This run uses the ASAP7 PDK with modified .lib files. The gates' delay, capacitance and power values were changed, so the results differ from those of the original ASAP7. The other PDK files (.lef, .gds, wire RC) are unchanged.

### config.mk
export PLATFORM = asap7
export DESIGN_NAME = pdm_rx
export DESIGN_NICKNAME = d
export VERILOG_FILES = /design/src/rtl/pdm_rx.sv
export SDC_FILE = /design/constraint.sdc
export NUM_CORES = 1
export LEC_CHECK = 0
export BUFFER_PORTS_ARGS = -buffer_cell BUFx4_ASAP7_75t_R
export CAP_MARGIN = 20
export CELL_PAD_IN_SITES_DETAIL_PLACEMENT = 1
export CELL_PAD_IN_SITES_GLOBAL_PLACEMENT = 1
export CORE_MARGIN = 1.2
export CORE_UTILIZATION = 48
export CORNER = TC
export DETAILED_ROUTE_END_ITERATION = 8
export GPL_TIMING_DRIVEN = 0
export HOLD_SLACK_MARGIN = 10.0
export PLACE_DENSITY_LB_ADDON = 0.2
export SKIP_LAST_GASP = 1
export SYNTH_ARGS = -nofsm -noshare
export SYNTH_HDL_FRONTEND = slang
export SYNTH_SLANG_ARGS = --single-unit
export TC_NLDM_LIB_FILES = /design/modified/asap7sc7p5t_AO_RVT_TT_nldm_211120.lib /design/modified/asap7sc7p5t_INVBUF_RVT_TT_nldm_220122.lib /design/modified/asap7sc7p5t_OA_RVT_TT_nldm_211120.lib /design/modified/asap7sc7p5t_SIMPLE_RVT_TT_nldm_211120.lib /design/modified/asap7sc7p5t_SEQ_RVT_TT_nldm_220123.lib
export TNS_END_PERCENT = 30
### constraint.sdc
# times in ps, capacitances in fF
create_clock -name clk -period 1355 [get_ports clk]
set_input_delay 67.75 -clock clk [delete_from_list [all_inputs] [get_ports clk]]
set_output_delay 67.75 -clock clk [all_outputs]
set_load 2 [all_outputs]
### src/rtl/pdm_rx.sv
// pdm_rx: Wishbone PDM microphone receiver; stereo capture on both pdm_clk edges,
// ones-count decimation over a 2^pBits window, samples and status readable over the bus.
module pdm_rx #(
   parameter int pBits     = 8,
   parameter int pChannels = 2,
   parameter int pClkDiv   = 4
) (
   input  logic        clk,
   input  logic        rst,
   input  logic        wb_stb,
   input  logic        wb_we,
   input  logic [3:0]  wb_adr,
   input  logic [31:0] wb_dat_c,
   output logic [31:0] wb_dat_p,
   output logic        wb_ack,
   output logic        pdm_clk,
   input  logic        pdm_dat
);
   localparam int DW = $clog2(pClkDiv);

   logic [DW-1:0]        r_div;
   logic                 r_pdm_clk;
   logic [1:0]           r_sync;
   logic [pBits-1:0]     r_win;
   logic [pBits:0]       r_acc  [pChannels];
   logic [pBits-1:0]     r_samp [pChannels];
   logic [pChannels-1:0] r_valid, r_ovr;
   logic                 r_ack;
   logic [31:0]          r_dat;

   logic                 w_tick, w_rise, w_fall, w_wend, w_acc, w_unused;
   logic [pChannels-1:0] w_cap, w_rd_clr, w_ovr_clr;
   logic [pBits:0]       w_next [pChannels];
   logic [31:0]          w_rdata;

   assign w_tick   = r_div == DW'(pClkDiv - 1);
   assign w_rise   = w_tick & ~r_pdm_clk;
   assign w_fall   = w_tick & r_pdm_clk;
   assign w_wend   = w_rise & (&r_win);
   assign w_acc    = wb_stb & ~r_ack;
   assign w_unused = ^wb_dat_c;
   assign pdm_clk  = r_pdm_clk;
   assign wb_ack   = r_ack;
   assign wb_dat_p = r_dat;

   // Channel 0 captures on the falling toggle, channel 1 on the rising toggle.
   always_comb begin
      w_rdata   = '0;
      w_cap     = '0;
      w_rd_clr  = '0;
      w_ovr_clr = '0;
      for (int c = 0; c < pChannels; c++) begin
         w_cap[c]     = (c == 0) ? w_fall : w_rise;
         w_next[c]    = r_acc[c] + (pBits+1)'(w_cap[c] & r_sync[1]);
         w_rd_clr[c]  = w_acc & ~wb_we & (wb_adr == 4'(c));
         w_ovr_clr[c] = w_acc & wb_we & (wb_adr == 4'd8) & wb_dat_c[8+c];
         if (wb_adr == 4'(c)) w_rdata[pBits-1:0] = r_samp[c];
      end
      if (wb_adr == 4'd8) begin
         w_rdata[pChannels-1:0] = r_valid;
         w_rdata[8 +: pChannels] = r_ovr;
      end
   end

   always_ff @(posedge clk or negedge rst) begin
      if (!rst) begin
         r_div     <= '0;
         r_pdm_clk <= 1'b0;
         r_sync    <= '0;
         r_win     <= '0;
         r_valid   <= '0;
         r_ovr     <= '0;
         r_ack     <= 1'b0;
         r_dat     <= '0;
         for (int c = 0; c < pChannels; c++) begin
            r_acc[c]  <= '0;
            r_samp[c] <= '0;
         end
      end else begin
         r_div     <= w_tick ? '0 : r_div + 1'b1;
         r_pdm_clk <= r_pdm_clk ^ w_tick;
         r_sync    <= {r_sync[0], pdm_dat};
         r_win     <= r_win + pBits'(w_rise);
         r_valid   <= (r_valid & ~w_rd_clr) | {pChannels{w_wend}};
         r_ovr     <= (r_ovr & ~w_ovr_clr) | ({pChannels{w_wend}} & r_valid);
         r_ack     <= w_acc;
         if (w_acc) r_dat <= w_rdata;
         for (int c = 0; c < pChannels; c++) begin
            if (w_wend) begin
               r_samp[c] <= w_next[c][pBits] ? '1 : w_next[c][pBits-1:0];
               r_acc[c]  <= '0;
            end else begin
               r_acc[c]  <= w_next[c];
            end
         end
      end
   end
endmodule

### asap7_excerpts/config.mk
# From asap7/config.mk (excerpt)
# A value set with ?= is a default, which the design's own settings replace.
export DONT_USE_CELLS          = *x1p*_ASAP7* *xp*_ASAP7*
export DONT_USE_CELLS          += SDF* ICG*
export MIN_ROUTING_LAYER       ?= M2
export MIN_CLK_ROUTING_LAYER   ?= M4
export MAX_ROUTING_LAYER       ?= M7
### asap7_excerpts/tech.lef
# From asap7/lef/asap7_tech_1x_201209.lef (excerpt)
LAYER M2
  TYPE ROUTING ;
  DIRECTION HORIZONTAL ;
  WIDTH 0.018 ;
  PITCH 0.045 0.036 ;
END M2
LAYER M3
  TYPE ROUTING ;
  DIRECTION VERTICAL ;
  PITCH 0.036 ;
  WIDTH 0.018 ;
END M3
LAYER M4
  TYPE ROUTING ;
  DIRECTION HORIZONTAL ;
  PITCH 0.048 ;
  WIDTH 0.024 ;
END M4
LAYER M5
  TYPE ROUTING ;
  DIRECTION VERTICAL ;
  PITCH 0.048 ;
  WIDTH 0.024 ;
END M5
LAYER M6
  TYPE ROUTING ;
  DIRECTION HORIZONTAL ;
  PITCH 0.064 ;
  WIDTH 0.032 ;
END M6
LAYER M7
  TYPE ROUTING ;
  DIRECTION VERTICAL ;
  PITCH 0.064 ;
  WIDTH 0.032 ;
  TYPE ROUTING ;
  DIRECTION VERTICAL ;
END M7
# From asap7/lef/asap7sc7p5t_28_R_1x_220121a.lef (excerpt)
SITE asap7sc7p5t
  CLASS CORE ;
  SIZE 0.054 BY 0.270 ;
END asap7sc7p5t
### asap7_excerpts/setRC.tcl
# From asap7/setRC.tcl (excerpt)
# Resistance in kohm and capacitance in fF, per um of wire. Final timing uses extracted values instead.
set_layer_rc -layer M2 -resistance 4.62311E-02 -capacitance 1.84542E-01
set_layer_rc -layer M3 -resistance 3.63251E-02 -capacitance 1.53955E-01
set_layer_rc -layer M4 -resistance 2.03083E-02 -capacitance 1.89434E-01
set_layer_rc -layer M5 -resistance 1.93005E-02 -capacitance 1.71593E-01
set_layer_rc -layer M6 -resistance 1.18619E-02 -capacitance 1.76146E-01
set_layer_rc -layer M7 -resistance 1.25311E-02 -capacitance 1.47030E-01
set_wire_rc -signal -resistance 3.23151E-02 -capacitance 1.73323E-01
set_wire_rc -clock -resistance 5.13971E-02 -capacitance 1.44549E-01
### asap7_excerpts/modified/cells.lib
/* Modified .lib (not the original ASAP7 values) */
/* Excerpt of the modified library that the flow read. Cells: for some kinds of gate, the type with
   the most instances after synthesis of the first run. It also covers part of the worst setup path
   after synthesis of the first run. Some of that path's arcs have their delay table, with only the
   index points near the path's slews and loads. Of an arc's conditions, only those that set its
   delay on the path are kept. Further tables are examples, with their first few index points only.
   Units and nominal conditions, the same in each file, are given once. Everything else is left out.
   */
/* /design/modified/asap7sc7p5t_AO_RVT_TT_nldm_211120.lib (modified) */
library (asap7sc7p5t_AO_RVT_TT_nldm_211120) {
  delay_model : table_lookup;
  capacitive_load_unit (1,ff);
  leakage_power_unit : "1pW";
  time_unit : "1ps";
  voltage_unit : "1V";
  input_threshold_pct_fall : 50;
  input_threshold_pct_rise : 50;
  nom_voltage : 0.7;
  output_threshold_pct_fall : 50;
  output_threshold_pct_rise : 50;
  slew_lower_threshold_pct_fall : 10;
  slew_lower_threshold_pct_rise : 10;
  slew_upper_threshold_pct_fall : 90;
  slew_upper_threshold_pct_rise : 90;
  lu_table_template (delay_template_7x7_x1) {
    variable_1 : input_net_transition;
    variable_2 : total_output_net_capacitance;
  }
  cell (AOI21x1_ASAP7_75t_R) {
    area : 0.11664;
    leakage_power () {
      value : 101.567;
    }
    pin (Y) {
      direction : output;
      function : "(!A1 * !B) + (!A2 * !B)";
      timing () {
        related_pin : "A1";
        timing_sense : negative_unate;
        timing_type : combinational;
        cell_rise (delay_template_7x7_x1) {
          index_1 ("5, 10");
          index_2 ("0.36, 0.72");
          values ( \
            "9.04639, 10.7382", \
            "10.4272, 12.103" \
          );
        }
      }
    }
    pin (A1) {
      direction : input;
      capacitance : 1.29052;
    }
    pin (A2) {
      direction : input;
      capacitance : 1.11742;
    }
    pin (B) {
      direction : input;
      capacitance : 1.31587;
    }
  }
}
/* /design/modified/asap7sc7p5t_INVBUF_RVT_TT_nldm_220122.lib (modified) */
library (asap7sc7p5t_INVBUF_RVT_TT_nldm_211120) {
  lu_table_template (delay_template_7x7_x1) {
    variable_1 : input_net_transition;
    variable_2 : total_output_net_capacitance;
  }
  power_lut_template (power_template_7x7_x1) {
    variable_1 : input_transition_time;
    variable_2 : total_output_net_capacitance;
  }
  cell (BUFx2_ASAP7_75t_R) {
    area : 0.0729;
    leakage_power () {
      value : 92.7697;
    }
    pin (Y) {
      direction : output;
      function : "A";
      internal_power () {
        related_pin : "A";
        rise_power (power_template_7x7_x1) {
          index_1 ("5, 10, 20");
          index_2 ("1.44, 2.88");
          values ( \
            "0.245048, 0.256767", \
            "0.239909, 0.250654", \
            "0.229211, 0.236071" \
          );
        }
      }
    }
    pin (A) {
      direction : input;
      capacitance : 0.721277;
    }
  }
  cell (BUFx6f_ASAP7_75t_R) {
    area : 0.1458;
    pin (Y) {
      direction : output;
      function : "A";
      timing () {
        related_pin : "A";
        timing_sense : positive_unate;
        timing_type : combinational;
        cell_fall (delay_template_7x7_x1) {
          index_1 ("10, 20, 40, 80");
          index_2 ("5.76, 11.52, 23.04");
          values ( \
            "25.319, 30.1036, 38.6399", \
            "29.8182, 34.6033, 43.1193", \
            "37.5949, 42.5463, 51.1321", \
            "48.4039, 53.5619, 62.3701" \
          );
        }
      }
    }
    pin (A) {
      direction : input;
      capacitance : 1.62387;
    }
  }
  cell (INVx1_ASAP7_75t_R) {
    area : 0.04374;
    leakage_power () {
      value : 37.8575;
    }
    pin (Y) {
      direction : output;
      function : "!A";
      timing () {
        related_pin : "A";
        timing_sense : negative_unate;
        timing_type : combinational;
        cell_rise (delay_template_7x7_x1) {
          index_1 ("5, 10, 20");
          index_2 ("0.72, 1.44");
          values ( \
            "8.35765, 11.9079", \
            "10.5262, 14.0552", \
            "14.0278, 18.475" \
          );
        }
      }
    }
    pin (A) {
      direction : input;
      capacitance : 0.68812;
    }
  }
}
/* /design/modified/asap7sc7p5t_OA_RVT_TT_nldm_211120.lib (modified) */
library (asap7sc7p5t_OA_RVT_TT_nldm_211120) {
  lu_table_template (delay_template_7x7_x1) {
    variable_1 : input_net_transition;
    variable_2 : total_output_net_capacitance;
  }
  cell (OA211x2_ASAP7_75t_R) {
    area : 0.11664;
    leakage_power () {
      value : 136.264;
    }
    pin (Y) {
      direction : output;
      function : "(A1 * B * C) + (A2 * B * C)";
    }
    pin (A1) {
      direction : input;
      capacitance : 0.58571;
    }
    pin (A2) {
      direction : input;
      capacitance : 0.62029;
    }
    pin (B) {
      direction : input;
      capacitance : 0.472574;
    }
    pin (C) {
      direction : input;
      capacitance : 0.485345;
    }
  }
  cell (OA31x2_ASAP7_75t_R) {
    area : 0.2187;
    pin (Y) {
      direction : output;
      function : "(A1 * B1) + (A2 * B1) + (A3 * B1)";
      timing () {
        related_pin : "B1";
        timing_sense : positive_unate;
        timing_type : combinational;
        when : "(A1 * !A2 * !A3)";
        cell_rise (delay_template_7x7_x1) {
          index_1 ("10, 20");
          index_2 ("1.44, 2.88");
          values ( \
            "50.9305, 57.9246", \
            "55.0515, 62.0493" \
          );
        }
      }
    }
    pin (A1) {
      direction : input;
      capacitance : 1.05811;
    }
    pin (A2) {
      direction : input;
      capacitance : 1.06358;
    }
    pin (A3) {
      direction : input;
      capacitance : 1.27637;
    }
    pin (B1) {
      direction : input;
      capacitance : 0.60216;
    }
  }
}
/* /design/modified/asap7sc7p5t_SIMPLE_RVT_TT_nldm_211120.lib (modified) */
library (asap7sc7p5t_SIMPLE_RVT_TT_nldm_211120) {
  lu_table_template (delay_template_7x7_x1) {
    variable_1 : input_net_transition;
    variable_2 : total_output_net_capacitance;
  }
  power_lut_template (power_template_7x7_x1) {
    variable_1 : input_transition_time;
    variable_2 : total_output_net_capacitance;
  }
  cell (AND3x1_ASAP7_75t_R) {
    area : 0.08748;
    leakage_power () {
      value : 74.5624;
    }
    pin (Y) {
      direction : output;
      function : "(A * B * C)";
      timing () {
        related_pin : "A";
        timing_sense : positive_unate;
        timing_type : combinational;
        cell_rise (delay_template_7x7_x1) {
          index_1 ("5, 10, 20");
          index_2 ("0.72, 1.44, 2.88");
          values ( \
            "34.6071, 40.5832, 50.8036", \
            "36.6544, 42.7053, 52.8083", \
            "41.1829, 47.0598, 57.2624" \
          );
        }
      }
    }
    pin (A) {
      direction : input;
      capacitance : 0.772579;
    }
    pin (B) {
      direction : input;
      capacitance : 0.72445;
    }
    pin (C) {
      direction : input;
      capacitance : 0.7235;
    }
  }
  cell (NAND2x1_ASAP7_75t_R) {
    area : 0.08748;
    leakage_power () {
      value : 49.2672;
    }
    pin (Y) {
      direction : output;
      function : "(!A) + (!B)";
      timing () {
        related_pin : "B";
        timing_sense : negative_unate;
        timing_type : combinational;
        cell_rise (delay_template_7x7_x1) {
          index_1 ("10, 20");
          index_2 ("0.72, 1.44");
          values ( \
            "9.6539, 12.5102", \
            "12.643, 15.9409" \
          );
        }
      }
    }
    pin (A) {
      direction : input;
      capacitance : 1.02979;
    }
    pin (B) {
      direction : input;
      capacitance : 1.02994;
    }
  }
  cell (NOR2x1_ASAP7_75t_R) {
    area : 0.08748;
    leakage_power () {
      value : 68.1121;
    }
    pin (Y) {
      direction : output;
      function : "(!A * !B)";
      timing () {
        related_pin : "A";
        timing_sense : negative_unate;
        timing_type : combinational;
        cell_rise (delay_template_7x7_x1) {
          index_1 ("5, 10");
          index_2 ("0.72, 1.44");
          values ( \
            "8.9263, 11.6247", \
            "10.3724, 13.0921" \
          );
        }
      }
    }
    pin (A) {
      direction : input;
      capacitance : 0.881197;
    }
    pin (B) {
      direction : input;
      capacitance : 0.895118;
    }
  }
  cell (OR3x1_ASAP7_75t_R) {
    area : 0.08748;
    leakage_power () {
      value : 66.187;
    }
    pin (Y) {
      direction : output;
      function : "(A) + (B) + (C)";
      timing () {
        related_pin : "C";
        timing_sense : positive_unate;
        timing_type : combinational;
        cell_fall (delay_template_7x7_x1) {
          index_1 ("40, 80");
          index_2 ("1.44, 2.88, 5.76");
          values ( \
            "63.1033, 72.8885, 89.7264", \
            "72.0162, 82.1412, 99.2717" \
          );
        }
      }
    }
    pin (A) {
      direction : input;
      capacitance : 0.757132;
    }
    pin (B) {
      direction : input;
      capacitance : 0.707919;
    }
    pin (C) {
      direction : input;
      capacitance : 0.708285;
    }
  }
  cell (TIEHIx1_ASAP7_75t_R) {
    area : 0.04374;
    leakage_power () {
      value : 0.394575;
    }
    pin (H) {
      direction : output;
      function : "1";
    }
  }
  cell (XOR2x2_ASAP7_75t_R) {
    area : 0.16038;
    leakage_power () {
      value : 184.257;
    }
    pin (Y) {
      direction : output;
      function : "(A * !B) + (!A * B)";
      timing () {
        related_pin : "A";
        timing_sense : positive_unate;
        timing_type : combinational;
        when : "!B";
        cell_rise (delay_template_7x7_x1) {
          index_1 ("5, 10, 20");
          index_2 ("1.44, 2.88, 5.76");
          values ( \
            "24.4132, 28.5535, 35.6494", \
            "25.6916, 29.8292, 36.9249", \
            "28.0622, 32.1804, 39.2514" \
          );
        }
      }
      internal_power () {
        related_pin : "B";
        when : "!A";
        rise_power (power_template_7x7_x1) {
          index_1 ("5, 10, 20");
          index_2 ("1.44, 2.88");
          values ( \
            "0.196078, 0.20221", \
            "0.193303, 0.199774", \
            "0.190543, 0.196305" \
          );
        }
      }
    }
    pin (A) {
      direction : input;
      capacitance : 0.95767;
    }
    pin (B) {
      direction : input;
      capacitance : 1.01091;
    }
  }
}
/* /design/modified/asap7sc7p5t_SEQ_RVT_TT_nldm_220123.lib (modified) */
library (asap7sc7p5t_SEQ_RVT_TT_nldm_220123) {
  lu_table_template (delay_template_7x7) {
    variable_1 : input_net_transition;
    variable_2 : total_output_net_capacitance;
  }
  power_lut_template (passive_power_template_7x1) {
    variable_1 : input_transition_time;
  }
  cell (DFFASRHQNx1_ASAP7_75t_R) {
    area : 0.37908;
    leakage_power () {
      value : 216.416;
    }
    pin (QN) {
      direction : output;
      function : "IQN";
      timing () {
        related_pin : "CLK";
        timing_sense : non_unate;
        timing_type : rising_edge;
        cell_fall (delay_template_7x7) {
          index_1 ("5, 10");
          index_2 ("2.88, 5.76");
          values ( \
            "96.119, 115.323", \
            "98.5919, 117.796" \
          );
        }
      }
    }
    pin (CLK) {
      direction : input;
      capacitance : 0.45827;
      internal_power () {
        when : "(!D * !RESETN * !SETN * !QN)";
        rise_power (passive_power_template_7x1) {
          index_1 ("5, 10");
          values ( \
            "0.307066, 0.303724" \
          );
        }
      }
    }
    pin (D) {
      direction : input;
      capacitance : 0.556062;
    }
    pin (RESETN) {
      direction : input;
      capacitance : 0.732392;
    }
    pin (SETN) {
      direction : input;
      capacitance : 1.06866;
    }
    ff (IQN,IQNN) {
      clear : "!SETN";
      clocked_on : "CLK";
      next_state : "!D";
      preset : "!RESETN";
    }
  }
}
Results with the modified .lib:
# After elaboration in Yosys (flattened, before gate mapping)
# Index checks and enable logic that the tools add are counted.
totals:
  n_memories: 0
  latch_bits: 0
  romBits: 0
  mem_bits_rw: 0
  register_bits: 62
  output_inout_bits: 34
op_classes:
  n_mux: 9
  n_reduce_logical: 2
  n_lt_le_gt_ge: 0
  n_bitwise: 24
  div: 0
  eq_ne: 3
  n_mul: 0
  shift: 0
  addsub: 4
op_table:
  columns: ["operator", "count"]
  rows:
  - ["2-to-1 mux 8 bit", 4]
  - ["adder 9 x 1 -> 9 bit", 2]
  - ["2-to-1 mux 9 bit", 2]
  - ["AND 1 bit", 13]
  - ["adder 8 x 1 -> 8 bit", 1]
  - ["AND reduction 8 bit", 1]
  - ["AND 2 bit", 3]
  - ["2-to-1 mux 2 bit", 3]
  - ["equality test 4 x 1 -> 1 bit, second input constant", 1]
  - ["equality test 4 bit, second input constant", 1]
  - ["logical NOT 4 bit", 1]
  - ["NOT 2 bit", 2]
  - ["bitwise OR 2 bit", 2]
  - ["NOT 1 bit", 3]
  - ["adder 2 x 1 -> 2 bit, second input constant", 1]
  - ["equality test 2 bit, second input constant", 1]
  - ["bitwise XOR 1 bit", 1]

# Longest topological paths before layout
# Gate-level depths: netlist of the first run.
depth:
  word_depth: 8
  depth_mapped: 7
  depth_no_buf: 5

# Worst setup path after synthesis of the first run
# Ideal clock, no wire load.
synth_timing:
  path_kind: "flip-flop to flip-flop"
  startpoint: "register r_div[0]"
  endpoint: "register r_samp[13] (netlist name)"
  period_less_slack_ps: 508.9
  t_required_ps: 1317.9
  path_slack_ps: 846.1
  path_stages_with_launch: 8
  arrival_ps: 471.7
  n_path_buf: 2
  setup_ps: 37.1
  path_cell_list: "DFFASRHQNx1 -> OR2x2 -> BUFx6f -> OR5x1 -> OR3x1 -> BUFx6f -> NAND2x1 -> OA31x2"
synth_via:
  elab_chain_len: 5
  elab_cells_between_ends: 7
  classes_between: "add/sub: 1; eq/ne: 1; mux: 1; bitwise: 4"
synth_lines:
  columns: ["element", "line", "source"]
  rows:
  - ["start: declaration", "21", "logic [DW-1:0] r_div;"]
  - ["start signal: assignment", "80", "r_div <= w_tick ? '0 : r_div + 1'b1;"]
  - ["equality test 2 bit *", "36", "assign w_tick = r_div == DW'(pClkDiv - 1);"]
  - ["AND 1 bit", "38", "assign w_fall = w_tick & r_pdm_clk;"]
  - ["AND 1 bit", "54", "w_next[c] = r_acc[c] + (pBits+1)'(w_cap[c] & r_sync[1]);"]
  - ["adder 9 x 1 -> 9 bit", "54", null]
  - ["2-to-1 mux 8 bit", "90", "r_samp[c] <= w_next[c][pBits] ? '1 : w_next[c][pBits-1:0];"]
  - ["end signal: indexed assignment", "90", null]
  - ["end: declaration", "26", "logic [pBits-1:0] r_samp [pChannels];"]
# Mark *: on every way between the ends. The rest lies on a longest branch, timed or not.
# A chain may end at the register's enable or synchronous reset.

# Worst setup path in the final report of the first run
# Same ends and word-level chain as after synthesis.

# Use of the excerpt's cells after synthesis of the first run
synth_cell_usage:
  columns: ["cell", "count", "total_area_um2"]
  rows:
  - ["DFFASRHQNx1", 62, 23.503]
  - ["BUFx2", 26, 1.895]
  - ["INVx1", 20, 0.875]
  - ["OR3x1", 17, 1.487]
  - ["AOI21x1", 15, 1.750]
  - ["NOR2x1", 15, 1.312]
  - ["XOR2x2", 14, 2.245]
  - ["OA211x2", 11, 1.283]
  - ["AND3x1", 11, 0.962]
  - ["NAND2x1", 8, 0.700]
  - ["BUFx6f", 3, 0.437]
  - ["OA31x2", 1, 0.219]
  - ["TIEHIx1", 1, 0.044]
  - ["other types (19)", 78, 8.879]
  - ["total", 282, 45.592]

# Cell delays on the worst setup path before layout of the first run
# Ideal clock, no wire load.
synth_path_start:
  path_kind: "flip-flop to flip-flop"
  launch_clk_at_ps: 0.0
synth_arcs:
  columns: ["cell", "arc", "edges", "input_transition_ps", "fanout", "output_load_fF", "arc_delay_ps"]
  rows:
  - ["DFFASRHQNx1", "CLK -> QN", "rise -> fall", 0.0, 5, 3.80, 99.8]
  - ["OR2x2", "A -> Y", "fall -> fall", 62.9, 1, 1.62, 59.5]
  - ["BUFx6f", "A -> Y", "fall -> fall", 21.9, 9, 6.03, 30.8]
  - ["OR5x1", "C -> Y", "fall -> fall", 14.9, 4, 3.50, 97.6]
  - ["OR3x1", "C -> Y", "fall -> fall", 59.0, 3, 3.23, 79.3]
  - ["BUFx6f", "A -> Y", "fall -> fall", 48.1, 10, 8.49, 42.2]
  - ["NAND2x1", "B -> Y", "fall -> rise", 19.8, 1, 0.60, 12.1]
  - ["OA31x2", "B1 -> Y", "rise -> rise", 19.5, 1, 0.56, 50.6]
synth_capture:
  arrival_ps: 471.7
  t_required_ps: 1317.9
  path_slack_ps: 846.1

Results with the modified .lib:
==> out/qor.txt, run 1 <==
status: finished, final reports clean
Post-Synthesis Cell Area: 45.6 um2
share of the clock period used by the worst path after layout: 40.0%
vias in the first global route: 2792
number of detailed-route iterations in the first pass: 2
RSZ-0062 raised after global routing: no
total of endpoints with negative setup slack in the final report: 0
starting density of the core: 49.9%
capture point of the worst path: r_samp[13]
share of layout cells above drive strength 1: 32.7%
sum of negative setup slack: 0 ps
TritonCTS buffer count: 9
routed via count: 2856
Final GP Congestion: 0.549
CP Launch Type: register
pin count of the biggest net entering global routing: 63
delay of the slowest critical-path stage: 119 ps
vias per cell: 6.03
syn avg cell area: 0.162 um2
number of nets in the final layout: 441
Antenna Diode Count: 0
# Max-Cap Violations: 0
total of warnings raised by yosys: 1
arrival time at the worst endpoint: 604 ps
CP top delay family: simple AND/OR/NAND/NOR gates
latest clock arrival within the worst-skew pair: 87 ps
register-to-register setup slack: 812 ps
leak pwr: 29.5 nW
CTS clock-pin slew for the worst setup and hold paths: 39 ps
share of synthesized registers carrying an async set or reset: 100%
data required time of the worst path: 1417 ps
crit path cell chain: OR2x2 -> BUFx6f -> OR5x1 -> OR3x1 -> BUFx6f -> NAND2x1 -> OA31x2
floorplan die area: 148 um2
launching point of the worst reg2reg path: r_div[0]
initial DRC count: 78
number of top-level design ports: 75
total DRC errors in the routed layout: 0
Area Overhead vs Synth: 20.4%
crit path capture type: register
worst min-delay path class: input pin to async pin
Final Slew Violations: 0
Setup Crit Path Kind: register to register
global-route usage over all layers: 6.92%
M3 usage in global routing: 12.8%
number of sinks driven by the clock tree: 62
Gate Count Post-Synth: 282
origin of the worst setup path: r_div[0]
Critical Path Slowest Stage Cell: DFFASRHQNx1
Fillers: 676
number of hold-slack violations in the final timing report: 0
leading cell types in the layout, fill and taps excluded: DFFASRHQNx1, TIEHIx1, BUFx2
Worst Reg2Reg Path Length in Cells: 7
count of antenna-violating nets left after detailed routing: 0
synth unique cells: 32
fin crit period: 543 ps
timing-limited maximum frequency: 1840 MHz
VDD IR-drop max: 0.000705 V
biggest fanout along the worst timing path: 10
GR M4 Demand/Resource: 2.09%
CTS tree: done
Max-slew headroom: 42.7%
level count of the clock H-tree: 3
most common flop cell mapped by yosys: DFFASRHQNx1
overall die width: 12.1 um
routed length per instance: 1.68 um
Final HPWL DP: 603 um
Worst Clk Skew: 7.36 ps
root buf cell: BUFx2
Floorplan Core Area: 91.3 um2
total of flip-flops plus latches after synthesis: 62
global-route wire length before repair: 1330 um
buffers from clock root to sink, at most: 2
CTS-repair resized insts: 0
Worst-Margin Slew: 183 ps
M2 usage: 16.5%
height of the die: 12.1 um
row cnt: 35
Critical Path Most Common Cell: BUFx6f
Crit. path cell count: 7
GRT overflow: 0
fraction of the yosys area taken by sequential cells: 51.6%
grt peak-use layer: M2
Tot Pwr: 0.103 mW
Port Buf Inserts: 22
routed wire length: 797 um
Crit path buffers/inverters: 2
R2R Path End: r_samp[13]
total power density per cell area: 1880 nW/um2
-- sequential cells by signal, indices dropped and copies added (netlist names) --
register	count
r_div	2
r_ovr	2
r_samp	16
r_acc	18
wb_ack	1
r_valid	2
r_sync	2
wb_dat_p	10
r_win	8
pdm_clk	1
-- kinds of logic (layout without fill, tap and decap cells) --
kind of cell           count (synthesis)  after routing  synth area share (%)
flip-flops                            62             62                  51.6
XOR/XNOR                              23             23                  8.09
AO/OA/AOI/OAI                         49             49                  13.1
AND/OR/NAND/NOR                       95             95                  19.7
buffers and inverters                 51             91                  7.36
other                                  2             84                 0.192
-- final cells by class --
class	count	area [um2]	share of cell area, %
inverter	21	0.933	1.70
tie	84	3.67	6.69
buffer	30	2.42	4.41
sequential	62	23.5	42.8
clock inverter	2	0.0875	0.159
clock buffer	13	1.12	2.05
tap	70	2.04	3.72
multi-input combinational	167	18.6	34.0
timing repair buffer	25	2.46	4.49
-- power by group --
part	internal, mW	leakage [nW]	switching [mW]
combinational	0.00852	21.4	0.00889
clock	0.0188	0.873	0.0181
sequential	0.0449	7.23	0.00372
-- how the worst min path moves through the flow --
stage	endpoint	cells after the start
after global placement	r_sync[1]	1
after global routing	r_win[2]	2
after CTS	r_win[1]	2
final	r_win[1]	2
after floorplan	pdm_clk	0
after detailed placement	r_sync[1]	1
-- synth_stat cells, drive strengths merged, types with 3 or more instances --
cell type	instances	share of area, %
INV	21	2.0
OR3	17	3.3
AND2	9	1.7
NAND2	8	1.5
XOR2	14	4.9
OA211	11	2.8
OAI22	3	0.96
NOR2	15	2.9
BUF	30	5.3
XNOR2	9	3.2
AOI22	5	1.6
OR5	3	0.77
DFFASRHQN	62	52
OR4	12	2.7
AOI21	15	3.8
OAI21	6	1.5
OR2	14	2.9
AO21	4	0.77
AND3	11	2.1
-- per-stage QoR --
step	util (%)	instance area [um2]	setup slack, ps	hold slack [ps]	std cells
final	60.1	54.9	812	17.4	474
after global routing	60.1	54.9	800	18.8	474
after CTS	60.1	54.9	811	20.4	474
after detailed placement	58.5	53.5	815	68.9	456
after global placement	58.5	53.5	817	68.8	456
after floorplan	-	49.2	846	37.5	364
-- worst reg2reg max path: stages (launching register included) --
cell and delay (ps):
DFFASRHQNx1 119, OR2x2 62, BUFx6f 32, OR5x1 105, OR3x1 87, BUFx6f 45, NAND2x1 16, OA31x2 52
-- layer usage --
| metal | wire [um] | share of wire (%) |
|---|---|---|
| M2 | 328 | 41 |
| M7 | 0 | 0 |
| M5 | 28 | 3.5 |
| M3 | 376 | 47 |
| M4 | 64 | 8.0 |
| M6 | 0 | 0 |
-- timing repair --
| item | CTS | global route |
|---|---|---|
| endpoints found under the hold margin | 63 | 0 |
| hold buffers | 3 | 0 |
| setup buffers | 0 | 0 |
Note: power is estimated with default switching activity, not from simulation.
==> run 2, diff against run 1 <==
--- a/config.mk
+++ b/config.mk
@@ -10,7 +10,7 @@
 export CELL_PAD_IN_SITES_DETAIL_PLACEMENT = 1
 export CELL_PAD_IN_SITES_GLOBAL_PLACEMENT = 1
 export CORE_MARGIN = 1.2
-export CORE_UTILIZATION = 48
+export CORE_UTILIZATION = 40
 export CORNER = TC
 export DETAILED_ROUTE_END_ITERATION = 8
 export GPL_TIMING_DRIVEN = 0
==> constraint.sdc (replaced) <==
# times in ps, capacitances in fF
create_clock -name clk -period 490 [get_ports clk]
set_input_delay 24.5 -clock clk [delete_from_list [all_inputs] [get_ports clk]]
set_output_delay 24.5 -clock clk [all_outputs]
set_load 2 [all_outputs]
Results with the modified .lib:
==> out/qor.txt, run 2 (synthesized netlist as in run 1, its figures left out) <==
Max-slew headroom: 57.0%
biggest fanout along the worst timing path: 5
Tot Pwr: 0.295 mW
latest clock arrival within the worst-skew pair: 88 ps
dpl cells: 462
R2R Path End: r_samp[13]
starting density of the core: 42.0%
Switching Fraction: 30.6%
TritonCTS buffer count: 9
data required time of the worst path: 553 ps
CP Launch Type: register
initial DRC count: 69
fin crit period: 503 ps
height of the die: 13.1 um
internal power summed over all cells: 0.205 mW
leading cell types in the layout, fill and taps excluded: DFFASRHQNx1, TIEHIx1, BUFx2
vias per cell: 5.85
VDD IR-drop max: 0.00199 V
Worst Clk Skew: 7.27 ps
register-to-register setup slack: -13 ps
worst min-delay path class: input pin to async pin
total power density per cell area: 5130 nW/um2
number of top-level design ports: 75
Worst Reg2Reg Path Length in Cells: 6
arrival time at the worst endpoint: 565 ps
overall die width: 13.1 um
launching point of the worst reg2reg path: r_div[0]
global-route usage over all layers: 6.34%
level count of the clock H-tree: 3
share of layout cells above drive strength 1: 37.7%
number of detailed-route iterations in the first pass: 3
share of the clock period used by the worst path after layout: 103%
Largest register FFs: 18
violated checks: setup timing
row cnt: 38
register ranked first by flip-flop count: r_acc
CTS clock-pin slew for the worst setup and hold paths: 40 ps
leak pwr: 32.6 nW
status: finished, violations left
RSZ-0062 raised after global routing: yes
count of antenna-violating nets left after detailed routing: 0
part of the power in combinational logic: 17.1%
final worst setup slack: -12.8 ps
floorplan die area: 171 um2
routed via count: 2971
timing-limited maximum frequency: 1990 MHz
Final HPWL DP: 582 um
power spent charging and discharging nets: 0.0902 mW
buffers from clock root to sink, at most: 2
Antenna Diode Count: 0
Port Buf Inserts: 22
root buf cell: BUFx2
Area Overhead vs Synth: 26.3%
crit path capture type: register
global-route wire length before repair: 1360 um
Setup Crit Path Kind: register to register
vias in the first global route: 2807
total of endpoints with negative setup slack in the final report: 15
number of nets in the final layout: 468
pin count of the biggest net entering global routing: 63
number of hold-slack violations in the final timing report: 0
routed wire length: 835 um
CTS tree: done
sequential share of power: 45.4%
hold slack final: 18.6 ps
Final GP Congestion: 0.514
routed length per instance: 1.64 um
number of sinks driven by the clock tree: 62
# Max-Cap Violations: 0
Floorplan Core Area: 109 um2
Worst-Margin Slew: 138 ps
GRT overflow: 0
portion of total power attributed to the clock network: 37.6%
Fillers: 745
Final Slew Violations: 0
non-filler instance count after layout: 508
total DRC errors in the routed layout: 0
-- run 2: stage by stage --
stage	TNS, ps	worst slack [ps]	area [um2]	util [%]
CTS	-191	-18.8	57.1	52.6
global placement	-890	-51.1	53.6	49.4
finish	-66.7	-12.8	57.6	53.0
floorplan	-118	-18.9	49.2	-
detailed placement	-999	-53.5	53.6	49.4
global route	-376	-24.9	57.6	53.0
-- run 2: cell type report --
type	count	area, um2	area share, %
tie	84	3.67	6.38
clock buffer	14	1.24	2.15
tap	76	2.22	3.85
sequential	62	23.5	40.8
clock inverter	2	0.117	0.203
multi-input combinational	167	18.8	32.6
inverter	21	0.933	1.62
buffer	29	2.27	3.95
timing repair buffer	53	4.84	8.41
-- run 2: power by group through the flow --
| stage | combinational, mW | clock [mW] | sequential (mW) |
|---|---|---|---|
| 2_1_floorplan | 0.0324 | 0 | 0.137 |
| 3_3_place_gp | 0.0471 | 0 | 0.138 |
| 3_5_place_dp | 0.0474 | 0 | 0.138 |
| 4_1_cts | 0.0501 | 0.113 | 0.134 |
| 5_1_grt | 0.0534 | 0.118 | 0.135 |
| 6_report | 0.0505 | 0.111 | 0.134 |
-- run 2: timing repair --
| action | CTS | global route |
|---|---|---|
| hold buffers | 14 | 0 |
| cloned | 1 | 0 |
| setup buffers | 11 | 5 |
| pin swaps | 6 | 4 |
| setup endpoints to repair | 37 | 30 |
| hold endpoints to repair | 69 | 0 |
-- run 2: worst max-delay path: stages (launching register included) --
cell,delay (ps)
DFFASRHQNx1,113
OR2x6,67
OR5x1,102
OR3x2,89
BUFx6f,39
NAND2x1,12
OA31x2,52
-- run 2: worst max path at each step --
stage	cells past startpoint	start	slack, ps	end
2_1_floorplan	7	r_div[0]	-19	r_samp[13]
3_3_place_gp	7	r_div[0]	-51	r_samp[13]
3_5_place_dp	7	r_div[0]	-54	r_samp[13]
4_1_cts	6	r_div[1]	-19	r_samp[13]
5_1_grt	6	r_div[0]	-25	r_samp[13]
6_report	6	r_div[0]	-13	r_samp[13]
-- run 2: routing by layer --
metal	vias to the layer above	part of all wire, %	wire length, um	global-route usage, %
M1	1142	-	-	-
M2	1681	42	349	14.8
M3	125	48	399	12.0
M4	23	7.2	60	1.80
M5	0	3.1	26	2.64
M6	0	0	0	0
M7	-	0	0	0
==> run 3, diff against run 2 <==
--- a/config.mk
+++ b/config.mk
@@ -10,7 +10,7 @@
 export CELL_PAD_IN_SITES_DETAIL_PLACEMENT = 1
 export CELL_PAD_IN_SITES_GLOBAL_PLACEMENT = 1
 export CORE_MARGIN = 1.2
-export CORE_UTILIZATION = 40
+export CORE_UTILIZATION = 45
 export CORNER = TC
 export DETAILED_ROUTE_END_ITERATION = 8
 export GPL_TIMING_DRIVEN = 0
==> constraint.sdc (replaced) <==
# times in ps, capacitances in fF
create_clock -name clk -period 531 [get_ports clk]
set_input_delay 26.55 -clock clk [delete_from_list [all_inputs] [get_ports clk]]
set_output_delay 26.55 -clock clk [all_outputs]
set_load 2 [all_outputs]
Results with the modified .lib:
==> out/qor.txt, run 3 (synthesized netlist as in run 1, its figures left out) <==
Worst-Margin Slew: 117 ps
delay of the slowest critical-path stage: 112 ps
Max-slew headroom: 63.6%
Crit path buffers/inverters: 1
arrival time at the worst endpoint: 590 ps
fin crit period: 530 ps
Setup Crit Path Kind: register to register
dpl cells: 458
crit path cell chain: BUFx3 -> OR4x2 -> OR3x2 -> OR2x6 -> XOR2x2 -> OA31x2
pin count of the biggest net entering global routing: 63
row cnt: 36
VDD IR-drop max: 0.00139 V
overall die width: 12.5 um
CP top delay family: simple AND/OR/NAND/NOR gates
share of layout cells above drive strength 1: 36.3%
leak pwr: 31.3 nW
routed via count: 2922
register ranked first by flip-flop count: r_acc
timing-limited maximum frequency: 1890 MHz
Antenna Diode Count: 0
vias in the first global route: 2791
Area Overhead vs Synth: 24.0%
launching point of the worst reg2reg path: r_div[1]
vias per cell: 5.91
CTS tree: done
Port Buf Inserts: 22
number of top-level design ports: 75
initial DRC count: 72
Critical Path Slowest Stage Cell: DFFASRHQNx1
level count of the clock H-tree: 3
Final GP Congestion: 0.549
height of the die: 12.5 um
worst min-delay path class: input pin to async pin
Worst Clk Skew: 9.40 ps
Floorplan Core Area: 97.1 um2
biggest fanout along the worst timing path: 7
latest clock arrival within the worst-skew pair: 88 ps
global-route wire length before repair: 1360 um
# Max-Cap Violations: 0
Worst Reg2Reg Path Length in Cells: 6
number of nets in the final layout: 458
status: finished, final reports clean
number of sinks driven by the clock tree: 62
register-to-register setup slack: 1 ps
non-filler instance count after layout: 494
number of hold-slack violations in the final timing report: 0
number of detailed-route iterations in the first pass: 4
Tot Pwr: 0.268 mW
total of endpoints with negative setup slack in the final report: 0
starting density of the core: 47.0%
final worst setup slack: 1.05 ps
routed wire length: 818 um
R2R Path End: r_samp[13]
CP Launch Type: register
total DRC errors in the routed layout: 0
TritonCTS buffer count: 9
CTS clock-pin slew for the worst setup and hold paths: 45 ps
buffers from clock root to sink, at most: 2
Final HPWL DP: 599 um
Largest register FFs: 18
routed length per instance: 1.66 um
GRT overflow: 0
global-route usage over all layers: 6.87%
share of the clock period used by the worst path after layout: 99.8%
leading cell types in the layout, fill and taps excluded: DFFASRHQNx1, TIEHIx1, BUFx2
count of antenna-violating nets left after detailed routing: 0
sum of negative setup slack: 0 ps
data required time of the worst path: 591 ps
floorplan die area: 155 um2
hold slack final: 22.2 ps
Final Slew Violations: 0
crit path capture type: register
Worst Setup Slack post-DPL: -5.11 ps
Crit. path cell count: 6
RSZ-0062 raised after global routing: yes
root buf cell: BUFx2
total power density per cell area: 4750 nW/um2
-- run 3: cell types whose count changed in the layout (fill, tap and decap cells not counted), sizes merged --
cell  before  now
BUF       96   84
INV       23   25
-- run 3: area by class of cell --
class                           instances  area, um2
Buffer                                 30       2.42
Clock buffer                           12       1.01
Clock inverter                          4      0.321
Fill cell                             700       40.6
Inverter                               21      0.933
Multi-Input combinational cell        167       18.7
Sequential cell                        62       23.5
Tap cell                               72       2.10
Tie cell                               84       3.67
Timing Repair Buffer                   42       3.92
-- run 3: metal layers --
layer  wire [um]  GRT usage [%]
M2           332           15.9
M3           400           13.6
M4            58           1.90
M5            26           2.28
M6             0              0
M7             0              0
-- run 3: worst reg2reg max path: stages, from the launching register on --
cell and delay, ps:
DFFASRHQNx1 112, BUFx3 41, OR4x2 97, OR3x2 98
OR2x6 63, XOR2x2 44, OA31x2 47
-- run 3: through the flow --
| step | cell area, um2 | utilization [%] |
|---|---|---|
| 3_5_place_dp | 53.5 | 55.1 |
| 5_1_grt | 56.5 | 58.2 |
| 6_report | 56.5 | 58.2 |
| 2_1_floorplan | 49.2 | - |
| 4_1_cts | 56.4 | 58.0 |
| 3_3_place_gp | 53.5 | 55.1 |
-- run 3: what timing repair did --
action,CTS,global route
pin swaps,2,4
setup buffers,6,2
hold endpoints to repair,69,0
hold buffers,12,0
endpoints found under the setup margin,12,16
-- run 3: power breakdown --
group / switching [mW] / leakage (nW) / internal (mW)
sequential: 0.00928 / 7.23 / 0.114
clock: 0.0537 / 0.984 / 0.0450
combinational: 0.0228 / 23.1 / 0.0232
total: 0.0858 / 31.3 / 0.183
-- run 3: how the worst max path moves through the flow --
stage / start / to
after floorplan: r_div[0] / r_samp[13]
after global placement: r_div[0] / r_samp[13]
after detailed placement: r_div[0] / r_samp[13]
after CTS: pdm_clk / r_samp[14]
after global routing: r_div[1] / r_samp[13]
final: r_div[1] / r_samp[13]
